--- src/rtl/keypad_display_drv_pkg.sv ---
// Shared constants for the keypad display path: key codes, blank pattern and hex segment table.
package keypad_display_drv_pkg;

  typedef logic [3:0] hex_t;

  localparam logic [4:0] KEY_NONE  = 5'd16;
  localparam logic [4:0] KEY_INV   = 5'd17;
  localparam hex_t       KEY_CLR   = 4'hF;

  localparam logic [6:0] SEG_BLANK = 7'h7F;

  // Active-high {g,f,e,d,c,b,a} patterns for hex digits 0..F.
  localparam logic [6:0] SEG_PAT [16] = '{
    7'h3F, 7'h06, 7'h5B, 7'h4F, 7'h66, 7'h6D, 7'h7D, 7'h07,
    7'h7F, 7'h6F, 7'h77, 7'h7C, 7'h39, 7'h5E, 7'h79, 7'h71
  };

endpackage

--- src/rtl/keypad_display_drv_seg7_hex_dec.sv ---
// Combinational 4-bit hex to active-low 7-segment decoder.
module seg7_hex_dec
  import keypad_display_drv_pkg::*;
(
  input  logic [3:0] hex,
  output logic [6:0] seg_n
);

  assign seg_n = ~SEG_PAT[hex];

endmodule

--- src/rtl/keypad_display_drv.sv ---
// Keypad-to-display driver: latches scanner key events into a digit buffer and multiplexes it
// onto a common-anode 7-segment display. Define KEYPAD_CLEAR_KEY_EN to make key F clear the display.
module keypad_display_drv
  import keypad_display_drv_pkg::*;
#(
  parameter int N_DIG    = 3,
  parameter int SCAN_DIV = 1
) (
  input  logic             clk,
  input  logic             rst,
  input  logic [4:0]       digito,
  input  logic [1:0]       desp,
  output logic [N_DIG-1:0] an_n,
  output logic [6:0]       seg_n,
  output logic             full
);

  localparam int IDX_W = (N_DIG > 1) ? $clog2(N_DIG) : 1;
  localparam int PRE_W = (SCAN_DIV > 1) ? $clog2(SCAN_DIV) : 1;

  logic [1:0]       desp_q;
  logic [3:0]       dbuf [N_DIG];
  logic [N_DIG-1:0] valid;
  logic [IDX_W-1:0] idx;
  logic [PRE_W-1:0] presc;

  logic key_evt, key_hex, in_range, clr_en, wr_en;
  logic presc_wrap, idx_last;
  logic [6:0] seg_dec;

  assign key_evt  = (desp != desp_q);
  assign key_hex  = (digito < KEY_NONE);
  assign in_range = (32'(desp) < 32'(N_DIG));

`ifdef KEYPAD_CLEAR_KEY_EN
  assign clr_en = key_evt && key_hex && (digito[3:0] == KEY_CLR);
`else
  assign clr_en = 1'b0;
`endif

  assign wr_en = key_evt && key_hex && in_range && !clr_en;

  // Stage 1: event detect and buffer write
  always_ff @(posedge clk) begin
    if (rst) begin
      desp_q <= '0;
      valid  <= '0;
      for (int i = 0; i < N_DIG; i++) dbuf[i] <= '0;
    end else begin
      desp_q <= desp;
      if (clr_en) begin
        valid <= '0;
      end else if (wr_en) begin
        dbuf[desp]  <= digito[3:0];
        valid[desp] <= 1'b1;
      end
    end
  end

  assign presc_wrap = (presc == PRE_W'(SCAN_DIV - 1));
  assign idx_last   = (idx == IDX_W'(N_DIG - 1));

  always_ff @(posedge clk) begin
    if (rst) begin
      presc <= '0;
      idx   <= '0;
    end else begin
      presc <= presc_wrap ? '0 : presc + 1'b1;
      if (presc_wrap) idx <= idx_last ? '0 : idx + 1'b1;
    end
  end

  seg7_hex_dec u_dec (
    .hex   (dbuf[idx]),
    .seg_n (seg_dec)
  );

  // Stage 2: registered display outputs and full flag
  always_ff @(posedge clk) begin
    if (rst) begin
      an_n  <= '1;
      seg_n <= SEG_BLANK;
      full  <= 1'b0;
    end else begin
      an_n  <= ~(N_DIG'(1) << idx);
      seg_n <= valid[idx] ? seg_dec : SEG_BLANK;
      full  <= &valid;
    end
  end

endmodule

--- config.mk ---
export PLATFORM = ihp-sg13g2
export DESIGN_NAME = keypad_display_drv
export DESIGN_NICKNAME = d
export VERILOG_FILES = /design/src/rtl/keypad_display_drv_pkg.sv /design/src/rtl/keypad_display_drv_seg7_hex_dec.sv /design/src/rtl/keypad_display_drv.sv
export SDC_FILE = /design/constraint.sdc
export NUM_CORES = 1
export LEC_CHECK = 0
export ABC_AREA = 1
export BUFFER_PORTS_ARGS = -buffer_cell sg13g2_buf_2
export CAP_MARGIN = 20
export CELL_PAD_IN_SITES_DETAIL_PLACEMENT = 1
export CELL_PAD_IN_SITES_GLOBAL_PLACEMENT = 2
export CORE_MARGIN = 30
export CORE_UTILIZATION = 34
export DETAILED_ROUTE_END_ITERATION = 10
export HOLD_SLACK_MARGIN = 0.1
export PLACE_DENSITY_LB_ADDON = 0.1
export SLEW_MARGIN = 20
export SYNTH_ARGS = -nofsm -noshare
export SYNTH_HDL_FRONTEND = slang
export SYNTH_SLANG_ARGS = --single-unit
--- constraint.sdc ---
create_clock -name clk -period 1 [get_ports clk]
set_clock_uncertainty 0.15 [all_clocks]
set_input_delay 0.05 -clock clk [delete_from_list [all_inputs] [get_ports clk]]
set_output_delay 0.05 -clock clk [all_outputs]
set_load 0.02 [all_outputs]
Word level (Yosys, flattened, before mapping)
Memories as Yosys holds them, arrays and structs flattened. A register that Yosys moved wholly into a read port is not among the register bits.
Index checks and enable logic that the tools add are counted.

storage, ports and cells
  memory bits (writable) = 12
  ROM bits = 112
  output and inout port bits = 11
  register bits after elaboration = 19
  memories = 2
  bits of input ports = 9
  logic and storage cells = 50

operators by class
  eq/ne operators = 2
  magnitude comparators = 6
  reduce and logical (&&, ||, !) cells = 7
  add/sub/neg operators = 2
  shifts and indexed selects = 1
  mux-type cells = 17
  bitwise gates (word level) = 6

memory list
  memory            words  bits a word  read ports  clocked after Yosys merged registers in  write ports  line                                  text
  (name not given)  16     7            1           0                                        0            keypad_display_drv_seg7_hex_dec.sv:9  assign seg_n = ~SEG_PAT[hex];
  dbuf              3      4            1           1                                        3            keypad_display_drv.sv:22              logic [3:0] dbuf [N_DIG];

operator list
  kind                 count
  $mux 7               2
  $mux 1               8
  $mux 2               4
  $not 7->7            1
  $lt 2x3->1 const B   2
  $ge 5x5->1 const B   1
  $lt 5x5->1 const B   1
  $not 4->5            1
  $mux 4               1
  $reduce_or 2->1      2
  $reduce_or 4->1      1
  $logic_and 1x1->1    3
  $not 3->3            1
  $or 3x3->3           1
  $reduce_and 3->1     1
  $shl 1x2->3 const A  1
  $add 2x1->2 const B  1
  $bmux 1 s2           1
  $demux 1 s2          1
  $eq 2x2->1 const B   1
  $ge 2x1->1 const B   1
  $lt 2x2->1 const B   1
  $ne 2x2->1           1
  $not 1->1            2
  $add 1x1->1 const B  1

Depth between registers and ports, before layout
Gate-level depths: netlist of the first run.

  depth in word-level cells = 8
  gate-level depth with buffers = 10
  gate-level depth less buffers = 9

Cells and area by module
From an unflattened synthesis of the first run, not the netlist that was laid out.

unflattened totals
  cells, all modules = 191
  area total of the unflattened synthesis = 3011.9 µm²

modules (own cells, without submodules)
  module              area an instance (µm²)  cells an instance  instances
  keypad_display_drv  2630.9                  152                1
  seg7_hex_dec        381.0                   39                 1

Worst setup path before layout of the first run
Ideal clock, no wire load.

  path type = register to register
  from = register (tool-made name)
  to = register seg_n[1]
  cell stages (with the launch flop) = 10
  data arrival time = 770 ps
  path buffers = 1
  setup time = 119 ps
  path slack = -39 ps
  clock period less this slack = 1039 ps
  cell sequence = dfrbpq_1 -> buf_8 -> nor2_1 -> nor2_1 -> a21oi_2 -> nand2_1 -> nand3_1 -> nand2_1 -> nand2_1 -> nand2_1

RTL lines
  item                  line                      text
  to (signal assigned)  keypad_display_drv.sv:86  seg_n <= valid[idx] ? seg_dec : SEG_BLANK;
  to (decl)             keypad_display_drv.sv:14  output logic [6:0] seg_n,

==> results of run 1 <==
-- synthesized netlist by cell type, types with 2 or more instances --
cell type and number:
dfrbpq_1 33, nand3_1 29, inv_1 27, nand2_1 26
o21ai_1 21, nor2_1 10, a21oi_1 8, nor3_2 5
nand2_2 4, a21oi_2 3, inv_4 3, buf_8 2
nand2b_1 2, nor3_1 2
-- worst max-delay path, cell delays in order (launching register included) --
cell      delay (ns)
dfrbpq_2        0.24
buf_1           0.10
nor3_2          0.04
a21oi_2         0.16
buf_1           0.13
nand3_1         0.09
nand3_1         0.06
nand2_1         0.05
nand2_1         0.03
-- kinds of logic after synthesis --
group,after synthesis
compound gates,33
buf+inv,34
flops,33
other cells,2
simple gates,82
-- layer usage --
metal / GRT usage (%) / vias to the layer above
Metal3: 4.90 / 10
Metal1: - / 840
Metal2: 10.4 / 656
Metal4: 0 / 0
Metal5: 0 / -
-- final cells by class --
type / instances / area [µm²] / area share (%)
inverter: 31 / 194 / 4.71
timing repair buffer: 80 / 755 / 18.3
multi-input combinational: 115 / 1140 / 27.6
clock buffer: 9 / 131 / 3.17
sequential: 33 / 1620 / 39.3
tie: 34 / 247 / 5.98
clock inverter: 7 / 38.1 / 0.923
-- registers in the layout, summed over array words and instances (netlist names), named ones only --
signal and count:
dbuf 12, seg_n 7, an_n 3, valid 3
desp_q 2, idx 2, full 1, presc 1
-- timing repair --
item | in CTS | in global routing
setup endpoints to repair | 22 | 27
hold endpoints to repair | 21 | 18
resized for setup | 22 | 8
pin swaps | 11 | 10
setup buffers | 4 | 6
hold buffers | 8 | 1
-- power by group through the flow --
stage               sequential [W]  clock, W  combinational, W
detailed placement         0.00183         0          0.000289
finish                     0.00181  0.000681          0.000363
floorplan                  0.00183         0          0.000175
global route               0.00181  0.000760          0.000399
global placement           0.00182         0          0.000280
CTS                        0.00181  0.000712          0.000334
-- worst max-delay path by stage --
stage                         start        to  slack (ns)  depth (start not counted)
final                     flip-flop  seg_n[1]       -0.19                          8
after global routing      flip-flop  seg_n[6]       -0.24                          8
after CTS                 flip-flop  seg_n[3]       -0.12                          7
after detailed placement  flip-flop  seg_n[1]       -0.15                          8
after global placement    flip-flop  seg_n[3]       -0.11                          6
after floorplan           flip-flop  seg_n[1]     -0.0003                          9
-- through the flow --
| step | utilization, % | setup slack (ns) |
|---|---|---|
| CTS | 48.3 | -0.119 |
| global placement | 43.5 | -0.109 |
| floorplan | - | -0.000333 |
| global route | 49.3 | -0.238 |
| finish | 49.3 | -0.187 |
| detailed placement | 43.5 | -0.154 |
==> flow_summary.toml, run 1 <==
[status]
status = "complete, but fails checks"
failed_checks = "setup timing"

[layout]
drive_above_1_share_pct = 28.2
mostFrequentLayoutCell = "buf_1"
antenna_cells = 0
fin_nets = 313
layoutNonFillerInstCount = 309
mostFrequentLayoutCells = "buf_1, tiehi, inv_1, dfrbpq_1"
syn_to_final_growth_pct = 41.1
nFillCells = 616
stdcell_area_um2 = 4130

[global_route]
antenna_found_initial = 0
grt.total_usage_pct = 3.66
grt_max_degree = 9
overflow = 0
grt_first_pass_wirelength_mm = 9.65
grt_pass1_vias = 1586

[yosys]
synth_cell_types = 23
synth.yosys.seq_area_share_pct = 55.3
synth-compound-area-share_pct = 10.9
yosys.area_share.simple_pct = 24.9
syn-cell-area_um2 = 2920
synth_top_area_cell = "dfrbpq_1"
synthFlopType = "dfrbpq_1"
ys_warn_count = 2
synth.area.mux_share_pct = 0
ys_ff_latch = 33
synth.avg_cell_area_um2 = 15.9
synth_comb_area_leader = "simple AND/OR/NAND/NOR gates"
synth_xor_area_share_pct = 0
synth_top_area_share_pct = 55.3
synth.area.top_cells = "dfrbpq_1, nand3_1, o21ai_1"
syn-instance-count = 184

[sta]
clock.fmax_mhz = 842
fin_worst_hold_slack_ns = 0.0987
tns_ns = -2.43
setup_viol_count_final = 26
fin_crit_ns = 1.19
drv_slew = 0
grt_setup_unrepaired = "true"
timing.slew.headroom_pct = 92.6
drv_fanout = 0
finalCritPeriodShare_pct = 119
finalHoldViolCount = 0
worst_pin_slew_ns = 0.186
fin_ws_ns = -0.187

[drt]
metal2_length_mm = 3.98
wl_metal4_um = 28
ant_nets = 0
routed-wl-metal3_mm = 2.17
vias = 1506
detail_route.wl_per_cell_um = 20.0
wirelength_mm = 6.17
drt_first_pass_iters = 4
viasPerCell = 4.87
drc = 0
drt_iter0_markers = 48
highest_layer = "Metal4"

[floorplanning]
n_tap_cell = 0
core_area_um2 = 8360
num_rows = 24
die_width_um = 153
start_util_pct = 35.0
top_level_ports = 20
die_h_um = 153
die-area_um2 = 23300

[worst_hold_path]
hold_start = "desp[1]"
holdPathStages = 7
holdCritPathClass = "in -> reg"
holdPathEnd = "valid[2]"

[place]
dp_hpwl_mm = 4.79
dpl-instance-area_um2 = 3630
routabilityCongestion = 0.481
dpl.cell_count = 275
port-buffer-count = 19

[cts]
h-tree-depth = 3
clkTransAtPathRegs_ns = 0.05
cts_tree = "built"
clk_latency_ns = 0.23
cts_buffers = 9
clock-sinks = 33
cts_buffer_depth = 2
cts_root_buffer = "buf_4"

[worst_setup_path]
rr_worst_depth = 8
r2r_end = "seg_n[1]"
rrSetupSlack_ns = -0.19
arrival_ns = 1.14
end_kind = "flip-flop"
crit_type = "reg -> reg"
startpoint_type = "flip-flop"
path_max_fanout = 8
cp.required_ns = 0.95

[pwr]
cellPowerDensity_nw_per_um2 = 691
p_comb_share_pct = 12.7
total_power_w = 0.00285
cellLeakagePower_nw = 254
clkPwrFrac_pct = 23.9
swShare_pct = 19.3
seqPwrFrac_pct = 63.4
p_sw_w = 0.000550
power.internal_w = 0.00230
ir_worst_vdd_uv = 6180

[job]
drv_cap = 0
(Power assumes the default switching activity.)
==> run 2, diff against run 1 <==
SYNTH_HIERARCHICAL = 1   (was default)
==> run 2 against run 1 <==
Against the previous run: the run still ends with setup timing unresolved; critical path depth up 2; setup slack worse by 0.051 ns; final area up 0.18%; die area up 1.8%; sequential share of layout area down 0.16 points; via count up 0.33%; clock-buffer cell count unchanged; critical endpoint unchanged; largest power group unchanged.
==> flow_summary.toml, run 2 <==
[status]
status = "complete, but fails checks"
failed_checks = "setup timing"

[sta]
finalCritPeriodShare_pct = 124
fin_ws_ns = -0.238
setup_viol_count_final = 20
fin_crit_ns = 1.24
timing.slew.headroom_pct = 92.9
drv_slew = 0
clock.fmax_mhz = 808
fin_worst_hold_slack_ns = 0.0577
drv_fanout = 0
grt_setup_unrepaired = "true"
finalHoldViolCount = 0
worst_pin_slew_ns = 0.178

[floorplanning]
die_width_um = 154
die-area_um2 = 23800
n_tap_cell = 0
top_level_ports = 20
die_h_um = 154
num_rows = 24
core_area_um2 = 8490
start_util_pct = 35.5

[layout]
fin_nets = 312
nFillCells = 620
syn_to_final_growth_pct = 37.2
antenna_cells = 0
largest-register = "dbuf"
largest_reg_flops = 12
drive_above_1_share_pct = 23.7
top_regs = "dbuf (12), seg_n (7)"
mostFrequentLayoutCell = "buf_1"
stdcell_area_um2 = 4130
mostFrequentLayoutCells = "buf_1, tiehi, dfrbpq_1"

[cts]
clock-sinks = 33
clk_latency_ns = 0.23
cts_root_buffer = "buf_4"
cts_buffer_depth = 2
cts_tree = "built"
clkTransAtPathRegs_ns = 0.04
h-tree-depth = 3
cts_buffers = 9

[global_route]
antenna_found_initial = 0
overflow = 0
grt_first_pass_wirelength_mm = 9.66
grt_max_degree = 9
grt_pass1_vias = 1592
grt.total_usage_pct = 3.68

[worst_setup_path]
rrSetupSlack_ns = -0.24
rr_worst_depth = 10
r2r_end = "seg_n[1]"
arrival_ns = 1.19
path_max_fanout = 8
worstSetupEndpoint = "seg_n[1]"
end_kind = "flip-flop"
startpoint_type = "flip-flop"
crit_type = "reg -> reg"
cp.required_ns = 0.96

[yosys]
synth.yosys.seq_area_share_pct = 53.7
synth.avg_cell_area_um2 = 15.8
syn-cell-area_um2 = 3010
yosysMostFrequentCell = "nand2_1"
synthFlopType = "dfrbpq_1"
ys_ff_latch = 33
synth_top_area_share_pct = 53.7
netlist_top_cells_count = "nand2_1, dfrbpq_1, nand3_1"
synth.area.top_cells = "dfrbpq_1, nand2_1, nand3_1"
synth_top_area_cell = "dfrbpq_1"
ys_warn_count = 5
syn-instance-count = 191
synth_cell_types = 24

[pwr]
ir_worst_vdd_uv = 8990
cellPowerDensity_nw_per_um2 = 696
cellLeakagePower_nw = 263

[worst_hold_path]
holdCritPathClass = "in -> reg"

[drt]
wl_metal4_um = 41
ant_nets = 0
drc = 0
wirelength_mm = 6.29
metal2_length_mm = 3.67
routed-wl-metal3_mm = 2.57
viasPerCell = 4.91
drt_first_pass_iters = 4
vias = 1511
detail_route.wl_per_cell_um = 20.4
drt_iter0_markers = 57

[place]
routabilityCongestion = 0.511
port-buffer-count = 19
dp_hpwl_mm = 4.65
dpl-instance-area_um2 = 3640

[job]
drv_cap = 0
[run 2: layer usage]
metal / share of wire, % / track usage, % / vias to the layer above
Metal3: 41 / 5.51 / 16
Metal1: - / - / 844
Metal5: 0 / 0 / -
Metal4: 0.65 / 0 / 0
Metal2: 58 / 9.69 / 651
[run 2: worst min-delay path by stage]
stage,slack [ns],from,depth (start not counted),endpoint
after floorplan,0.009,digito[0],2,dbuf[0][0]
after global placement,0.09,digito[1],3,dbuf[1][1]
after detailed placement,0.1,digito[2],3,dbuf[0][2]
after CTS,0.06,rst,4,seg_n[0]
after global routing,0.08,rst,4,seg_n[0]
final,0.06,rst,4,seg_n[0]
[run 2: cells by family after synthesis]
kind of cell	Yosys count	synth area share (%)
and+or+nand+nor	114	33.2
xor gates and xnor gates	2	0.964
AOI/OAI and AO/OA	13	3.92
buffers and inverters	27	7.77
DFF	33	53.7
other	2	0.482
[run 2: repair_timing]
item                                    CTS  global route
hold endpoints to repair                 25            21
endpoints found under the setup margin   19            22
hold buffers                             10             2
cloned                                    0             0
gates resized for setup                   9            10
setup buffers                            10             3
pin swaps                                10             4
[run 2: through the flow]
stage / instances / worst slack, ns / TNS (ns) / util, % / power [W]
final: 308 / -0.238 / -1.89 / 48.7 / 0.00288
after global routing: 308 / -0.318 / -3.21 / 48.7 / 0.00299
after CTS: 305 / -0.209 / -2.72 / 47.9 / 0.00288
after detailed placement: 271 / -0.257 / -1.94 / 42.8 / 0.00213
after global placement: 271 / -0.216 / -1.37 / 42.8 / 0.00212
after floorplan: 223 / -0.182 / -1.09 / - / 0.00204
[run 2: critical path: stages (launching register included)]
cell,delay (ns)
dfrbpq_2,0.20
buf_2,0.09
nand2b_1,0.04
nand3_1,0.10
o21ai_1,0.11
buf_8,0.14
inv_4,0.03
nor2_2,0.06
nand3_1,0.09
nand2_1,0.05
nand2b_1,0.06
[run 2: final cells by class]
cell class | instances | area, µm² | share of cell area, %
inverters | 21 | 136 | 3.29
multi-input cells | 129 | 1190 | 28.9
clock buffers | 9 | 131 | 3.16
repair buffers | 75 | 769 | 18.6
flip-flops and latches | 33 | 1620 | 39.2
clock inverters | 7 | 38.1 | 0.922
tie cells | 34 | 247 | 5.97
[run 2: where the power goes]
group          switching (W)  total, W  internal [W]
combinational       0.000198  0.000376      0.000177
sequential         0.0000167   0.00180       0.00179
clock               0.000344  0.000695      0.000350
==> run 3, diff against run 2 <==
ABC_AREA = default   (was 1)
CORE_UTILIZATION = 35   (was 34)
CTS_BUF_LIST = sg13g2_buf_8 sg13g2_buf_16   (was default)
==> run 3 against run 2 <==
Against the previous run: the flow still finishes with violations (setup timing); setup slack worse by 0.14 ns; final cell count shrank 10%; clock-buffer cell count stayed put; non-clock buffer count decreased by 3; highest routed layer unchanged.
==> flow_summary.toml, run 3 <==
[status]
status = "complete, but fails checks"
failed_checks = "setup timing"

[sta]
drv_slew = 0
tns_ns = -2.46
clock.fmax_mhz = 727
fin_worst_hold_slack_ns = 0.0776
grt_setup_unrepaired = "true"
setup_viol_count_final = 9
finalCritPeriodShare_pct = 138
drv_fanout = 0
fin_ws_ns = -0.375
timing.slew.headroom_pct = 90.2
finalHoldViolCount = 0
worst_pin_slew_ns = 0.247
fin_crit_ns = 1.38

[pwr]
power.internal_w = 0.00260
p_comb_share_pct = 7.5
cellLeakagePower_nw = 262
p_sw_w = 0.000512
swShare_pct = 16.5
ir_worst_vdd_uv = 5720
cellPowerDensity_nw_per_um2 = 751
clkPwrFrac_pct = 34.2
seqPwrFrac_pct = 58.4

[yosys]
ys_warn_count = 5
syn-cell-area_um2 = 3010
synth_top_area_cell = "dfrbpq_1"
synth_top_area_share_pct = 53.7
netlist_top_cells_count = "dfrbpq_1, nor2b_1, mux2_1, o21ai_1, nand3_1"
ys_ff_latch = 33
synth.avg_cell_area_um2 = 18.1
synth.yosys.seq_area_share_pct = 53.7
syn-instance-count = 166
yosysMostFrequentCell = "dfrbpq_1"
synth_cell_types = 32
synthFlopType = "dfrbpq_1"
synth.area.top_cells = "dfrbpq_1, mux2_1, nor2b_1"

[layout]
layoutNonFillerInstCount = 276
fin_nets = 280
top_regs = "dbuf (12), seg_n (7)"
nFillCells = 594
mostFrequentLayoutCell = "tiehi"
syn_to_final_growth_pct = 37.5
largest-register = "dbuf"
mostFrequentLayoutCells = "tiehi, dfrbpq_1, buf_2"
drive_above_1_share_pct = 23.9
antenna_cells = 0
largest_reg_flops = 12

[global_route]
busiest_layer = "Metal2"
grt.total_usage_pct = 3.52
metal4_usage_pct = 0
use_metal3_pct = 5.41
use_metal2_pct = 9.09
grt_max_degree = 9
grt_first_pass_wirelength_mm = 9.11
grt_pass1_vias = 1440
antenna_found_initial = 0
overflow = 0

[worst_setup_path]
startpoint_type = "flip-flop"
end_kind = "flip-flop"
critPathLaunch = "dbuf[0][3]"
path_max_fanout = 4
crit_type = "reg -> reg"
r2r_start = "dbuf[0][3]"
arrival_ns = 1.27
cp.required_ns = 0.89

[floorplanning]
die_h_um = 153
core_area_um2 = 8360
top_level_ports = 20
die-area_um2 = 23300
die_width_um = 153
n_tap_cell = 0
num_rows = 24
start_util_pct = 36.0

[place]
dpl.cell_count = 243
dp_slack_ns = -0.409
port-buffer-count = 19
routabilityCongestion = 0.512
dp_hpwl_mm = 4.35

[cts]
cts_root_buffer = "buf_8"
clk_latency_ns = 0.17
cts_tree = "built"
clock-sinks = 33
clkTransAtPathRegs_ns = 0.03
cts_buffer_depth = 2
cts_buffers = 9
h-tree-depth = 3

[job]
drv_cap = 0

[worst_hold_path]
hold_start = "desp[1]"
holdCritPathClass = "in -> reg"

[drt]
drc = 0
wirelength_mm = 5.78
viasPerCell = 4.87
drt_iter0_markers = 48
ant_nets = 0
detail_route.wl_per_cell_um = 20.9
vias = 1344
drt_first_pass_iters = 4
## run 3: cell count changes after synthesis, sizes merged, moves of 8 or more
cell	delta
nand4	-9
nor2b	+19
nand2b	-10
nand3	-15
nand2	-33
mux2	+14
inv	-8
## run 3: through the flow
stage	instance area (µm²)	power, W	utilization (%)
floorplan	3260	0.00195	-
global placement	3550	0.00201	42.5
detailed placement	3550	0.00202	42.5
CTS	3980	0.00312	47.6
global route	4140	0.00322	49.5
finish	4140	0.00311	49.5
## run 3: layer usage
metal   wire length (µm)  vias up  part of all wire [%]
Metal5                 0        -                     0
Metal4                14        0                  0.24
Metal3              2310        4                    40
Metal2              3460      584                    60
Metal1                 -      756                     -
## run 3: critical path, cell delays in order (launching register included)
cell and delay (ns):
dfrbpq_1 0.18, nor2b_2 0.10, a21oi_1 0.05, o21ai_1 0.23, buf_1 0.14, xor2_1 0.11
o21ai_1 0.07, a21o_1 0.12, inv_1 0.03, nand3_1 0.06
## run 3: area by class of cell
| cell class | instances | area (µm²) | share of cell area (%) |
|---|---|---|---|
| sequential | 33 | 1620 | 39.1 |
| multi-input combinational | 108 | 1170 | 28.3 |
| timing repair buffer | 72 | 766 | 18.5 |
| tie | 34 | 247 | 5.97 |
| clock buffer | 9 | 212 | 5.13 |
| inverter | 13 | 81.6 | 1.97 |
| clock inverter | 7 | 38.1 | 0.921 |
## run 3: worst paths after layout
kind         endpoint  slack, ns  depth (start not counted)
min reg2reg      full       0.15                          2
max          seg_n[0]      -0.38                          9
min          valid[2]       0.08                          4
max reg2reg  seg_n[0]      -0.38                          9
## run 3: power by group through the flow
stage          registers (W)  clock network (W)  logic, W
2_1_floorplan        0.00183                  0  0.000119
5_1_grt              0.00182            0.00115  0.000257
3_5_place_dp         0.00183                  0  0.000191
6_report             0.00181            0.00106  0.000232
3_3_place_gp         0.00182                  0  0.000185
4_1_cts              0.00181            0.00109  0.000214
## run 3: cell families after synthesis
family,synth area share (%)
flip-flops,53.7
AO/OA/AOI/OAI,7.54
AND/OR/NAND/NOR,21.2
buffers and inverters,8.08
other,0.483
multiplexers,8.50
XOR/XNOR,0.483
## run 3: what timing repair did
item,CTS,global route
resized for setup,6,23
endpoints found under the setup margin,7,19
setup buffers,4,5
hold buffers,7,3
endpoints found under the hold margin,16,3
pin swaps,9,13
